### config.mk
export PLATFORM = ihp-sg13g2
export DESIGN_NAME = dff_ram_ctrl_flat
export DESIGN_NICKNAME = d
export VERILOG_FILES = /design/src/rtl/dff_mem_pkg.sv /design/src/rtl/dff_ram_ctrl_if.sv /design/src/rtl/dff_ram_array.sv /design/src/rtl/dff_ram_ctrl.sv /design/src/flat_wrapper.sv
export SDC_FILE = /design/constraint.sdc
export NUM_CORES = 1
export LEC_CHECK = 0
export ABC_AREA = 1
export CORE_MARGIN = 20
export CORE_UTILIZATION = 64
export CTS_CLUSTER_DIAMETER = 120
export CTS_CLUSTER_SIZE = 5
export DETAILED_ROUTE_END_ITERATION = 8
export DONT_BUFFER_PORTS = 1
export PLACE_DENSITY = 0.84
export SETUP_SLACK_MARGIN = 0.2
export SYNTH_ARGS = -nofsm -noshare
export SYNTH_HDL_FRONTEND = slang
export SYNTH_SLANG_ARGS = --single-unit
export TNS_END_PERCENT = 1
### constraint.sdc
create_clock -name clk -period 2.02 [get_ports clk]
set_input_delay 0.202 -clock clk [delete_from_list [all_inputs] [get_ports clk]]
set_output_delay 0.202 -clock clk [all_outputs]
set_load 0.05 [all_outputs]
### src/rtl/dff_mem_pkg.sv
// Shared types and helpers for the flop-based scratch RAM controller.
package dff_mem_pkg;

  localparam int BYTE_W = 8;

  typedef enum logic {
    CLEAR = 1'b0,
    IDLE  = 1'b1
  } state_t;

  // Even parity: the stored bit makes the total count of ones even.
  function automatic logic byte_parity(input logic [BYTE_W-1:0] b);
    return ^b;
  endfunction

endpackage

### src/rtl/dff_ram_ctrl_if.sv
// Request/response bus of dff_ram_ctrl; master drives requests, slave answers.
interface dff_ram_ctrl_if #(
  parameter int DATA_W = 8,
  parameter int DEPTH  = 16
);
  localparam int ADDR_W = $clog2(DEPTH);
  localparam int NB     = DATA_W / 8;

  // A request transfers at a rising edge where req_valid && req_ready; the
  // master holds req_* stable while req_valid is high and not yet accepted.
  // rsp_valid is a one-cycle pulse per accepted read; rsp_rdata/rsp_err hold.
  logic              req_valid;
  logic              req_ready;
  logic              req_we;
  logic [ADDR_W-1:0] req_addr;
  logic [DATA_W-1:0] req_wdata;
  logic [NB-1:0]     req_be;
  logic              rsp_valid;
  logic [DATA_W-1:0] rsp_rdata;
  logic              rsp_err;

  modport master (
    output req_valid, req_we, req_addr, req_wdata, req_be,
    input  req_ready, rsp_valid, rsp_rdata, rsp_err
  );

  modport slave (
    input  req_valid, req_we, req_addr, req_wdata, req_be,
    output req_ready, rsp_valid, rsp_rdata, rsp_err
  );

endinterface

### src/rtl/dff_ram_array.sv
// Flop storage with byte-enable write port and combinational read.
// DFF_RAM_PARITY_EN adds one even-parity bit per byte and a read-side check.
module dff_ram_array
  import dff_mem_pkg::*;
#(
  parameter int DATA_W = 8,
  parameter int DEPTH  = 16,
  parameter int ADDR_W = $clog2(DEPTH)
) (
  input  logic                     clk,
  input  logic                     we,
  input  logic [ADDR_W-1:0]        waddr,
  input  logic [DATA_W-1:0]        wdata,
  input  logic [DATA_W/BYTE_W-1:0] wbe,
  input  logic [ADDR_W-1:0]        raddr,
  output logic [DATA_W-1:0]        rdata,
  output logic                     rpar_err
);
  localparam int NB = DATA_W / BYTE_W;

  logic [DATA_W-1:0] mem [DEPTH];

  always_ff @(posedge clk) begin
    if (we) begin
      for (int i = 0; i < NB; i++) begin
        if (wbe[i]) mem[waddr][i*BYTE_W +: BYTE_W] <= wdata[i*BYTE_W +: BYTE_W];
      end
    end
  end

  assign rdata = mem[raddr];

`ifdef DFF_RAM_PARITY_EN
  logic [NB-1:0] par [DEPTH];

  // Untouched lanes keep their old parity, so this matches the merged word.
  always_ff @(posedge clk) begin
    if (we) begin
      for (int i = 0; i < NB; i++) begin
        if (wbe[i]) par[waddr][i] <= byte_parity(wdata[i*BYTE_W +: BYTE_W]);
      end
    end
  end

  always_comb begin
    rpar_err = 1'b0;
    for (int i = 0; i < NB; i++) begin
      if (byte_parity(rdata[i*BYTE_W +: BYTE_W]) != par[raddr][i]) rpar_err = 1'b1;
    end
  end
`else
  assign rpar_err = 1'b0;
`endif

endmodule

### src/rtl/dff_ram_ctrl.sv
// Scratch RAM controller: clear sequencer, valid/ready request port and a
// registered read response. DFF_RAM_PARITY_EN enables per-byte parity checks.
module dff_ram_ctrl
  import dff_mem_pkg::*;
#(
  parameter int DATA_W = 8,
  parameter int DEPTH  = 16
) (
  input  logic           clk,
  input  logic           rst,
  input  logic           ena,
  input  logic           clear_start,
  output logic           busy,
  output state_t         dbg_state,
  dff_ram_ctrl_if.slave  bus
);
  localparam int ADDR_W = $clog2(DEPTH);
  localparam int NB     = DATA_W / BYTE_W;
  localparam logic [ADDR_W-1:0] LAST    = ADDR_W'(DEPTH - 1);
  localparam logic [ADDR_W:0]   DEPTH_X = (ADDR_W + 1)'(DEPTH);

  state_t            state_q, state_d;
  logic [ADDR_W-1:0] ptr_q, ptr_d;
  logic              in_range, accept, rd_accept;
  logic              mem_we, par_err;
  logic [ADDR_W-1:0] mem_waddr;
  logic [DATA_W-1:0] mem_wdata, mem_rdata;
  logic [NB-1:0]     mem_wbe;
  logic              rsp_valid_q, rsp_err_q;
  logic [DATA_W-1:0] rsp_rdata_q;

  assign in_range      = {1'b0, bus.req_addr} < DEPTH_X;
  assign bus.req_ready = (state_q == IDLE) && ena && !clear_start;
  assign accept        = bus.req_valid && bus.req_ready;
  assign rd_accept     = accept && !bus.req_we;
  assign busy          = (state_q == CLEAR);
  assign dbg_state     = state_q;

  always_ff @(posedge clk) begin
    if (rst) begin
      state_q <= CLEAR;
      ptr_q   <= '0;
    end else begin
      state_q <= state_d;
      ptr_q   <= ptr_d;
    end
  end

  always_comb begin
    state_d = state_q;
    ptr_d   = ptr_q;
    if (ena) begin
      case (state_q)
        CLEAR: begin
          ptr_d = ptr_q + ADDR_W'(1);
          if (ptr_q == LAST) begin
            state_d = IDLE;
            ptr_d   = '0;
          end
        end
        IDLE: begin
          if (clear_start) begin
            state_d = CLEAR;
            ptr_d   = '0;
          end
        end
        default: state_d = CLEAR;
      endcase
    end
  end

  // The sweep owns the write port while clearing; requests cannot be accepted then.
  always_comb begin
    mem_we    = 1'b0;
    mem_waddr = bus.req_addr;
    mem_wdata = bus.req_wdata;
    mem_wbe   = bus.req_be;
    if (state_q == CLEAR) begin
      mem_we    = ena;
      mem_waddr = ptr_q;
      mem_wdata = '0;
      mem_wbe   = '1;
    end else begin
      mem_we = accept && bus.req_we && in_range;
    end
  end

  dff_ram_array #(
    .DATA_W (DATA_W),
    .DEPTH  (DEPTH),
    .ADDR_W (ADDR_W)
  ) u_array (
    .clk      (clk),
    .we       (mem_we),
    .waddr    (mem_waddr),
    .wdata    (mem_wdata),
    .wbe      (mem_wbe),
    .raddr    (bus.req_addr),
    .rdata    (mem_rdata),
    .rpar_err (par_err)
  );

  always_ff @(posedge clk) begin
    if (rst) begin
      rsp_valid_q <= 1'b0;
      rsp_rdata_q <= '0;
      rsp_err_q   <= 1'b0;
    end else begin
      rsp_valid_q <= rd_accept;
      if (rd_accept) begin
        rsp_rdata_q <= in_range ? mem_rdata : '0;
        rsp_err_q   <= !in_range || par_err;
      end
    end
  end

  assign bus.rsp_valid = rsp_valid_q;
  assign bus.rsp_rdata = rsp_rdata_q;
  assign bus.rsp_err   = rsp_err_q;

endmodule

### src/flat_wrapper.sv
// flat-port wrapper written by rule: the top's interface ports become plain ports
module dff_ram_ctrl_flat import dff_mem_pkg::*;
#(
  parameter int DATA_W = 8,
  parameter int DEPTH  = 16
)
  (clk, rst, ena, clear_start, busy, dbg_state, bus_req_valid, bus_req_we, bus_req_addr, bus_req_wdata, bus_req_be, bus_req_ready, bus_rsp_valid, bus_rsp_rdata, bus_rsp_err);
  dff_ram_ctrl_if #(.DATA_W(DATA_W), .DEPTH(DEPTH)) bus_i ();
  input  logic clk;
  input  logic rst;
  input  logic ena;
  input  logic clear_start;
  output logic busy;
  output state_t dbg_state;
  input wire logic [$bits(bus_i.req_valid)-1:0] bus_req_valid;
  input wire logic [$bits(bus_i.req_we)-1:0] bus_req_we;
  input wire logic [$bits(bus_i.req_addr)-1:0] bus_req_addr;
  input wire logic [$bits(bus_i.req_wdata)-1:0] bus_req_wdata;
  input wire logic [$bits(bus_i.req_be)-1:0] bus_req_be;
  output wire logic [$bits(bus_i.req_ready)-1:0] bus_req_ready;
  output wire logic [$bits(bus_i.rsp_valid)-1:0] bus_rsp_valid;
  output wire logic [$bits(bus_i.rsp_rdata)-1:0] bus_rsp_rdata;
  output wire logic [$bits(bus_i.rsp_err)-1:0] bus_rsp_err;
  assign bus_i.req_valid = bus_req_valid;
  assign bus_i.req_we = bus_req_we;
  assign bus_i.req_addr = bus_req_addr;
  assign bus_i.req_wdata = bus_req_wdata;
  assign bus_i.req_be = bus_req_be;
  assign bus_req_ready = bus_i.req_ready;
  assign bus_rsp_valid = bus_i.rsp_valid;
  assign bus_rsp_rdata = bus_i.rsp_rdata;
  assign bus_rsp_err = bus_i.rsp_err;
  dff_ram_ctrl #(.DATA_W(DATA_W), .DEPTH(DEPTH)) u_core (.clk(clk), .rst(rst), .ena(ena), .clear_start(clear_start), .busy(busy), .dbg_state(dbg_state), .bus(bus_i));
endmodule
* Word level (Yosys, flattened, before mapping)
Memories as Yosys holds them, arrays and structs flattened. A register that Yosys moved wholly into a read port is not among the register bits.
Index checks and enable logic that the tools add are counted.
** Cells by class
- $add $sub $neg :: 1
- Equality and inequality tests :: 2
- Muxes and demuxes :: 13
- Bitwise logic cells :: 1
- Reduce and logical (&&, ||, !) cells :: 8
** Operator list (count)
- 4-bit two-way mux :: 3
- 8-bit two-way mux :: 1
- 4-bit case mux with 2 select lines :: 1
- 1-bit two-way mux :: 7
- 1-bit logical AND :: 5
- 4-bit by 1-bit adder with 4-bit output, second input constant :: 1
- 4-bit equality test, second input constant :: 1
- 1-bit zero test :: 2
- 2-bit != test, second input constant :: 1
- 1-bit case mux with 2 select lines :: 1
- 2-bit AND reduction :: 1
- 1-bit inverter :: 1
** Word-level totals
- Flip-flop bits (word level) :: 6
- Memory bits (writable) :: 128
- Bits of input ports :: 19
- Output and inout bits :: 13
- Logic and storage cells :: 29
- Memories kept :: 1
** Memory list
- u_core.u_array.mem :: depth 16, width 8, read ports 1, clocked after Yosys merged registers in 1, write ports 1, RTL line dff_ram_array.sv:21 : logic [DATA_W-1:0] mem [DEPTH];

* Depth between registers and ports, before layout
Gate-level depths: netlist of run 1.
- Depth in word-level cells :: 7
- Depth in mapped cells :: 11
- Gate-level depth less buffers :: 8

* Modules after synthesis
From an unflattened synthesis of run 1, not the netlist that was laid out.
** Unflattened totals
- Cell total of the unflattened synthesis :: 888
- Area total of the unflattened synthesis :: 13343.1 um^2
** Modules (own cells, without submodules)
- dff_ram_array :: instances 1, cells each 765, area each 11742.8 um^2, seq. area each 6270.6 um^2
- dff_ram_ctrl :: instances 1, cells each 123, area each 1600.3 um^2, seq. area each 734.8 um^2

* Least setup slack after synthesis of run 1
Ideal clock, no wire load.
- Kind :: register to register
- Start :: register u_core.state_q, in the netlist u_core.dbg_state
- End :: memory u_core.u_array.mem[0][7]
- Library setup time :: 0.132 ns
- Arrival time :: 1.571 ns
- Path slack :: 0.317 ns
- Stages on the path, launching flop included :: 10
- Clock period less this slack :: 1.703 ns
- Cells stage by stage :: dfrbpq_1 > buf_16 > inv_8 > nor3_2 > nand3_1 > a21oi_2 > nand3_1 > buf_4 > buf_16 > o21ai_1
** On the way
- Cells in the longest elaborated chain, start to end :: 7
** RTL lines
- start: declaration :: RTL line dff_ram_ctrl.sv:22 : state_t state_q, state_d;
- start signal: assignment :: RTL line dff_ram_ctrl.sv:44 : state_q <= state_d;
- 1-bit logical AND (2 in a row) :: RTL line dff_ram_ctrl.sv:33 : assign bus.req_ready = (state_q == IDLE) && ena && !clear_start;
- named net bus_req_ready :: RTL line flat_wrapper.sv:20 : output wire logic [$bits(bus_i.req_ready)-1:0] bus_req_ready;
- 1-bit logical AND :: RTL line dff_ram_ctrl.sv:34 : assign accept = bus.req_valid && bus.req_ready;
- 1-bit logical AND :: RTL line dff_ram_ctrl.sv:84 : mem_we = accept && bus.req_we && in_range;
- 1-bit two-way mux :: RTL line dff_ram_ctrl.sv:78 : if (state_q == CLEAR) begin
- 1-bit two-way mux :: RTL line dff_ram_array.sv:24 : if (we) begin
- 1-bit two-way mux (not written as such) :: RTL line dff_ram_array.sv:26 : if (wbe[i]) mem[waddr][i*BYTE_W +: BYTE_W] <= wdata[i*BYTE_W +: BYTE_W];
- end: declaration :: RTL line dff_ram_array.sv:21
The timed path passes the listed nets, and every way through them passes these cells.

* Final worst setup path of run 1
- Start :: register u_core.state_q, in the netlist u_core.dbg_state
- End :: memory u_core.u_array.mem[10][5]
** On the way
- Cells in the longest elaborated chain, start to end :: 7
** RTL lines (RTL line)
- 1-bit logical AND (2 in a row) :: dff_ram_ctrl.sv:33
- 1-bit logical AND :: dff_ram_ctrl.sv:34
- 1-bit logical AND :: dff_ram_ctrl.sv:84
- 1-bit two-way mux :: dff_ram_ctrl.sv:78
- 1-bit two-way mux :: dff_ram_array.sv:24
- 1-bit two-way mux (not written as such) :: dff_ram_array.sv:26
Several ways; a longest one is shown, not always the timed one.

==> results of run 1 <==
[stage by stage]
step                cell area, sq um  hold slack (ns)
global route                   15200          0.00344
floorplan                      14200            0.246
finish                         15200           0.0316
global placement               13600            0.260
CTS                            15200           0.0188
detailed placement             13600            0.265
[critical path, stage by stage, from the launching register on]
cell      delay (ns)
dfrbpq_1        0.25
buf_1           0.18
nor2_1          0.13
a21oi_2         0.08
buf_1           0.17
inv_2           0.13
nand3_1         0.31
buf_1           0.21
o21ai_1         0.14
[per-layer routing]
metal,track usage,vias up,wire (um)
Metal1,-,3100,-
Metal2,0.274,2882,13600
Metal3,0.156,301,11100
Metal4,0.00403,2,1910
Metal5,0,-,18
[repair_timing]
| item | in CTS | in global routing |
|---|---|---|
| hold buffers | 3 | 0 |
| endpoints found under the setup margin | 0 | 15 |
| endpoints found under the hold margin | 7 | 0 |
| setup buffers | 0 | 4 |
[flip-flops by register name (all words and copies together) (netlist names)]
name / cells
u_core.bus.rsp_rdata: 8
u_core.u_array.mem: 128
u_core.bus.rsp_valid: 1
u_core.dbg_state: 1
u_core.ptr_q: 4
[Yosys cell counts (all sizes together), types with 4 or more instances]
master,count
nand2b,41
buf,70
nand3b,4
dfrbpq,142
nor2,28
a21oi,23
o21ai,143
inv,29
nand3,118
nor3,5
nand2,213
[report_power, final]
part           total (mW)  switching [mW]  internal (mW)
Sequential           4.04          0.0480           3.99
Combinational       0.353           0.241          0.112
Clock                3.42            1.05           2.37
Total                7.81            1.34           6.47
[path summary, 6_finish.rpt]
path                                                    start                                   to  cells past startpoint
worst max-delay path            u_core.dbg_state$_SDFFE_PP0P_  u_core.u_array.mem[10][5]$_DFFE_PP_                      8
worst min-delay path                               bus_req_we      u_core.bus.rsp_valid$_SDFF_PP0_                      3
worst max register to register  u_core.dbg_state$_SDFFE_PP0P_  u_core.u_array.mem[10][5]$_DFFE_PP_                      8
worst min register to register   u_core.ptr_q[3]$_SDFFE_PP0P_         u_core.ptr_q[3]$_SDFFE_PP0P_                      1
[kinds of logic (layout without fill, tap and decap cells)]
| kind of cell | count (synthesis) | in the layout | synth area share |
|---|---|---|---|
| AO/OA/AOI/OAI | 168 | 168 | 0.117 |
| buffers and inverters | 99 | 174 | 0.105 |
| flip-flops | 142 | 142 | 0.526 |
| other | 2 | 143 | 0.00110 |
| AND/OR/NAND/NOR | 410 | 410 | 0.250 |
[layout make-up]
cell class              count  area share
flip-flops and latches    142       0.456
multi-input cells         578       0.319
clock buffers              49      0.0987
tie cells                 143      0.0681
repair buffers             82      0.0416
inverters                  29      0.0114
clock inverters            14     0.00500
==> reports/qor.yml, run 1 <==
outcome:
  violations: "max-fanout violations"
  status: "finished with violations"
timing:
  rsz0062_at_grt: "true"
  hold_violations: 0
  setup_slack_ns: 0.267
  period_share: 0.868
  slew_viol_final: 0
  setup_tns_ns: 0
  fmax_mhz: 570
  drv_fanout: 1
  finalSetupViolCount: 0
  worstMarginPinSlew_ns: 0.358
  fin_skew_ns: 0.0114
  relSlewSlack: 0.857
  fin_crit_ns: 1.75
job:
  drv_cap: 0
floorplanning:
  dieArea_sq_um: 33800
  io_pins: 32
  rows: 37
  die_height_um: 184
  die_x_um: 184
  start_util: 0.659
  taps: 0
  core_sq_um: 20100
power_and_ir_drop:
  power_density_nw_per_um2: 513
  power_mw: 7.81
  max-vdd-ir-drop_mv: 8.41
  p_leak_nw: 398
layout:
  fin_cells: 1037
  layout.nets: 1044
  diodes: 0
  area_growth_pct: 15.3
  nFillCells: 857
  final_cell_mix: "nand2_1 (213), o21ai_1 (143), dfrbpq_1 (142), tiehi (142), nand3_1 (118)"
  finish.utilization: 0.759
  drive_above_1_share: 0.0579
  multiInputGateArea_sq_um: 4860
  register_area_sq_um: 6960
  final_common_cell: "nand2_1"
critical_path:
  cp_max_fo: 8
  cp-end-kind: "flip-flop"
  cp_data_arrival_time_ns: 1.97
  required_ns: 2.24
  worstSetupPathType: "flip-flop to flip-flop"
  r2r_slack_ns: 0.27
  cp-start-kind: "flip-flop"
clock_tree:
  cts_max_path_buffers: 3
  clock_latency_ns: 0.37
  ctsResizeCount: 0
  cts_tree: "done"
  cts_root_buf: "buf_8"
  clock-sinks: 142
  cts.clk_slew.worst_paths_ns: 0.03
  cts_max_level: 5
  cts_made_buffers: 49
synthesis:
  ys_types: 24
  synth-seq-area-share: 0.526
  synth_top_cell_area_share: 0.526
  yosysTopAreaCell: "dfrbpq_1"
  synth_cells: 821
  synthesis.area_sq_um: 13200
  yosys_warnings: 1
  synth-main-ff-cell: "dfrbpq_1"
  syn_avg_cell_area_sq_um: 16.1
  synthTopCellsByArea: "dfrbpq_1 (53%), nand2_1 (12%), o21ai_1 (9.8%)"
  synth.ff_latch_count: 142
routing:
  vias: 6285
  drt_iter0_markers: 569
  viasPerCell: 6.06
  wl_per_cell_um: 25.6
  postRouteAntennaNets: 0
  drc: 0
  routed_wl_mm: 26.6
  first_pass_iters: 5
placement:
  gp_congestion: 0.489
  hpwl_mm: 17.9
  pre_cts_slack_ns: 0.387
  portBuffers: 0
  dp.cells: 967
global_route:
  grt_remaining_overflow: 0
  track_usage: 0.105
  grt_antenna_before_repair: 0
  grt_pass1_vias: 6019
  grt_pass1_wl_mm: 40.7
  grt_max_degree: 59
worst_hold_path:
  hold_path_class: "input port to flip-flop"
(Power assumes the default switching activity.)
==> inputs of run 2 (changes only) <==
CORE_UTILIZATION = 56   (was 64)
PLACE_DENSITY = 0.78   (was 0.84)
clock period = 1.51 ns   (was 2.02 ns; I/O delays follow)
==> run 2 against run 1 <==
  * The run still ends with max-fanout violations unresolved
  * First-iteration DRC count fell by 19%
  * Clock skew fell by 0.0020 ns
  * Clock-buffer cell count unchanged
  * Sequential share of layout area fell by 1.8 points
  * Final area is 4.1% higher
  * Register-to-register slack got worse by 0.21 ns
  * Critical path type unchanged
  * Critical endpoint is now u_core.u_array.mem[5][7]$_DFFE_PP_
==> reports/qor.yml, run 2 (synthesized netlist as in run 1, its figures left out) <==
routing:
  dr_wl_metal4_mm: 1.68
  vias: 6213
  metal3_length_mm: 10.8
  viasPerCell: 5.82
  postRouteAntennaNets: 0
  drc: 0
  routed_wl_mm: 26.6
  first_pass_iters: 5
  drt-metal2-wl_mm: 14.1
  wl_per_cell_um: 24.9
  drt_iter0_markers: 463
timing:
  relSlewSlack: 0.887
  hold_violations: 0
  period_share: 0.961
  timing.hold.ws_ns: 0.0341
  worstMarginPinSlew_ns: 0.283
  fin_crit_ns: 1.45
  drv_fanout: 1
  rsz0062_at_grt: "true"
  fin_skew_ns: 0.00942
  fmax_mhz: 689
  finalSetupViolCount: 0
  slew_viol_final: 0
  setup_tns_ns: 0
layout:
  diodes: 0
  largest_reg_flops: 128
  layout.nets: 1074
  drive_above_1_share: 0.115
  largest-register: "u_core.u_array.mem"
  finish.utilization: 0.703
  final_cell_mix: "nand2_1 (211), o21ai_1 (143), tiehi (142)"
  area_growth_pct: 20.0
  fin_cells: 1067
  final_common_cell: "nand2_1"
placement:
  gp_congestion: 0.454
  dp.cells: 985
  hpwl_mm: 18.1
  portBuffers: 0
clock_tree:
  cts_made_buffers: 49
  cts_max_path_buffers: 3
  cts_tree: "done"
  cts_max_level: 5
  clock-sinks: 142
  cts_root_buf: "buf_8"
  clock_latency_ns: 0.37
  cts.clk_slew.worst_paths_ns: 0.03
worst_hold_path:
  hold_path_class: "input port to flip-flop"
critical_path:
  required_ns: 1.73
  cp-end-kind: "flip-flop"
  cp_data_arrival_time_ns: 1.67
  cp_max_fo: 7
  slowest_delay_ns: 0.24
  cp-start-kind: "flip-flop"
  critical_path.top_delay_family: "buffers and inverters"
  path_cells: "inv_8 -> nor3_2 -> nand3_1 -> buf_4 -> a21oi_2 -> buf_2 -> nand3_1 -> buf_4 -> o21ai_1"
  cp_slowest_cell: "dfrbpq_2"
  worstSetupPathType: "flip-flop to flip-flop"
  cp_num_buf_inv: 4
floorplanning:
  die_x_um: 194
  rows: 39
  core_sq_um: 22600
  io_pins: 32
  taps: 0
  dieArea_sq_um: 37500
  die_height_um: 194
  start_util: 0.586
power_and_ir_drop:
  max-vdd-ir-drop_mv: 19.4
  power_density_nw_per_um2: 660
  p_leak_nw: 523
global_route:
  track_usage: 0.0956
  grt_max_degree: 59
  grt_pass1_wl_mm: 40.5
  grt_remaining_overflow: 0
  grt_pass1_vias: 6059
  grt_antenna_before_repair: 0
outcome:
  status: "finished with violations"
  violations: "max-fanout violations"
job:
  drv_cap: 0
-- run 2: cell count changes in the layout (fill, tap and decap cells not counted), sizes merged --
cell,before,now
buf,128,156
dlygate4sd3,3,5
-- run 2: per-layer routing --
metal,track usage,vias up,part of all wire
Metal2,0.244,2801,0.53
Metal4,0.00312,5,0.063
Metal1,-,3159,-
Metal3,0.146,248,0.40
Metal5,0,-,0.0018
-- run 2: through the flow --
stage | setup WS, ns | power, mW | area (sq um)
2_1_floorplan | -0.0797 | 5.81 | 14200
3_3_place_gp | 0.0658 | 5.88 | 13900
3_5_place_dp | 0.0324 | 5.89 | 13900
4_1_cts | 0.0971 | 10.4 | 15700
5_1_grt | -0.0531 | 10.7 | 15900
6_report | 0.0584 | 10.5 | 15900
-- run 2: final cells by class --
class	instances	area, sq um
tie	143	1040
clock inverter	14	76.2
inverter	29	178
fill	1038	6700
timing repair buffer	112	1230
sequential	142	6960
multi-input combinational	578	4890
clock buffer	49	1500
-- run 2: worst paths after layout --
kind,startpoint,end,slack (ns),depth (start not counted)
worst max-delay path,u_core.dbg_state$_SDFFE_PP0P_,u_core.u_array.mem[5][7]$_DFFE_PP_,0.06,9
worst max register to register,u_core.dbg_state$_SDFFE_PP0P_,u_core.u_array.mem[5][7]$_DFFE_PP_,0.06,9
worst min register to register,u_core.ptr_q[3]$_SDFFE_PP0P_,u_core.ptr_q[3]$_SDFFE_PP0P_,0.27,1
worst min-delay path,bus_req_wdata[0],u_core.u_array.mem[13][0]$_DFFE_PP_,0.03,2
-- run 2: what timing repair did --
action                                  4_1_cts  5_1_grt
endpoints found under the hold margin        15        0
setup buffers                                10        4
gates resized for setup                       3       41
pin swaps                                     7       20
endpoints found under the setup margin      132      137
hold buffers                                  5        0
-- run 2: report_power, final --
| group | switching (mW) | internal [mW] |
|---|---|---|
| clock network | 1.39 | 3.17 |
| registers | 0.0651 | 5.34 |
| logic | 0.326 | 0.186 |
==> inputs of run 3 (changes only) <==
CORE_UTILIZATION = 38   (was 56)
PLACE_DENSITY = unset   (was 0.78)
==> run 3 against run 2 <==
  * The run still ends with max-fanout violations unresolved
  * Non-clock buffer count is 4 higher
  * Maximum frequency is 4.5% higher
  * Hold slack worse by 0.025 ns
  * Clock-buffer cell count is 1 higher
  * Wire length is 3.0% lower
  * Global-route usage is 2.8 points lower
  * Flip-flop and latch count stayed put
  * Final area is 0.74% lower
  * Sequential power hardly changed
  * Final cell count is 0.47% higher
  * Critical path type unchanged
  * Die area is 37% higher
  * Total power hardly changed
==> reports/qor.yml, run 3 (synthesized netlist as in run 1, its figures left out) <==
timing:
  fmax_mhz: 720
  hold_violations: 0
  fin_skew_ns: 0.00679
  timing.hold.ws_ns: 0.00873
  slew_viol_final: 0
  worstMarginPinSlew_ns: 0.272
  relSlewSlack: 0.892
  fin_crit_ns: 1.39
  period_share: 0.920
  rsz0062_at_grt: "true"
  drv_fanout: 1
  setup_slack_ns: 0.121
  finalSetupViolCount: 0
layout:
  final_common_cell: "nand2_1"
  largest-register: "u_core.u_array.mem"
  drive_above_1_share: 0.102
  largest_reg_flops: 128
  final_cell_mix: "nand2_1 (210), o21ai_1 (143), tiehi (142)"
  diodes: 0
  layout.nets: 1078
  area_growth_pct: 19.1
  final_cell_area_sq_um: 15800
placement:
  hpwl_mm: 18.6
  pre_cts_slack_ns: -0.0357
  portBuffers: 0
  gp_congestion: 0.493
  dpl-instance-area_sq_um: 13900
clock_tree:
  cts_max_path_buffers: 3
  clock_latency_ns: 0.37
  clock-sinks: 142
  cts_made_buffers: 49
  cts_tree: "done"
  cts_root_buf: "buf_8"
  cts.clk_slew.worst_paths_ns: 0.02
  cts_max_level: 5
outcome:
  status: "finished with violations"
  violations: "max-fanout violations"
floorplanning:
  die_height_um: 227
  start_util: 0.391
  die_x_um: 227
  core_sq_um: 33800
  taps: 0
  dieArea_sq_um: 51300
  rows: 48
  io_pins: 32
routing:
  viasPerCell: 5.57
  postRouteAntennaNets: 0
  wl_per_cell_um: 24.1
  routed_wl_mm: 25.8
  first_pass_iters: 4
  drt_iter0_markers: 289
  vias: 5967
  drc: 0
power_and_ir_drop:
  p_switching_mw: 1.77
  combPwrFrac: 0.048
  power.share.clock: 0.436
  p_leak_nw: 1210
  p_int_mw: 8.70
  power_density_nw_per_um2: 665
  max-vdd-ir-drop_mv: 14.8
  pwr-share-seq: 0.516
  switching_share: 0.169
critical_path:
  cp-start-kind: "flip-flop"
  cp-end-kind: "flip-flop"
  cp_max_fo: 8
  required_ns: 1.75
  r2r_slack_ns: 0.12
  ff2ff_path_depth: 9
  worstSetupPathType: "flip-flop to flip-flop"
  cp_data_arrival_time_ns: 1.63
global_route:
  track_usage: 0.0674
  grt_max_degree: 59
  grt_remaining_overflow: 0
  grt_pass1_vias: 5839
  grt_pass1_wl_mm: 39.1
  grt_antenna_before_repair: 0
worst_hold_path:
  hold_depth: 3
  hold_path_class: "input port to flip-flop"
job:
  drv_cap: 0
==> run 3: changes by cell type in the layout (fill, tap and decap cells not counted), moves of 2 or more <==
cell / change
nor2_1: +2
buf_1: +14
inv_2: -2
buf_4: -11
buf_2: +6
inv_1: +2
buf_8: -5
nor2_2: -2
==> run 3: power by group through the flow <==
stage / combinational (mW) / sequential [mW] / clock [mW]
after floorplan: 0.387 / 5.42 / 0
after CTS: 0.492 / 5.40 / 4.58
after global routing: 0.563 / 5.41 / 4.77
after global placement: 0.454 / 5.44 / 0
after detailed placement: 0.461 / 5.44 / 0
final: 0.502 / 5.40 / 4.57
==> run 3: layout make-up <==
class	instances	area (sq um)
Fill cell	2008	18000
Sequential cell	142	6960
Multi-Input combinational cell	578	4880
Clock buffer	50	1510
Timing Repair Buffer	116	1120
Tie cell	143	1040
Inverter	29	174
Clock inverter	14	76.2
==> run 3: repair_timing <==
| item | CTS | global route |
|---|---|---|
| gates resized for setup | 19 | 3 |
| hold buffers | 6 | 0 |
| endpoints found under the setup margin | 132 | 135 |
| pin swaps | 10 | 3 |
| endpoints found under the hold margin | 18 | 0 |
| setup buffers | 7 | 0 |
==> run 3: worst max-delay path, cell delays in order (launching register included) <==
cell	delay, ns
dfrbpq_2	0.22
inv_8	0.06
nor3_2	0.11
nand3_1	0.08
buf_4	0.10
a21oi_2	0.14
buf_8	0.12
nand3_1	0.17
buf_2	0.17
o21ai_1	0.08
==> run 3: worst paths after layout <==
path / from / to
worst max register to register: u_core.dbg_state$_SDFFE_PP0P_ / u_core.u_array.mem[4][1]$_DFFE_PP_
worst min-delay path: bus_req_addr[3] / u_core.bus.rsp_rdata[7]$_SDFFE_PP0P_
worst max-delay path: u_core.dbg_state$_SDFFE_PP0P_ / u_core.u_array.mem[4][1]$_DFFE_PP_
worst min register to register: u_core.ptr_q[3]$_SDFFE_PP0P_ / u_core.ptr_q[3]$_SDFFE_PP0P_
==> run 3: routing by layer <==
layer,track usage,routed length (um)
Metal5,0,0
Metal4,0,854
Metal3,0.114,11900
Metal2,0.161,13000
==> run 3: stage by stage <==
| step | total power [mW] | TNS [ns] | util | cells |
|---|---|---|---|---|
| floorplan | 5.81 | -8.97 | - | 962 |
| global placement | 5.90 | 0 | 0.411 | 995 |
| detailed placement | 5.90 | -0.139 | 0.411 | 995 |
| CTS | 10.5 | 0 | 0.466 | 1072 |
| global route | 10.7 | 0 | 0.466 | 1072 |
| finish | 10.5 | 0 | 0.466 | 1072 |
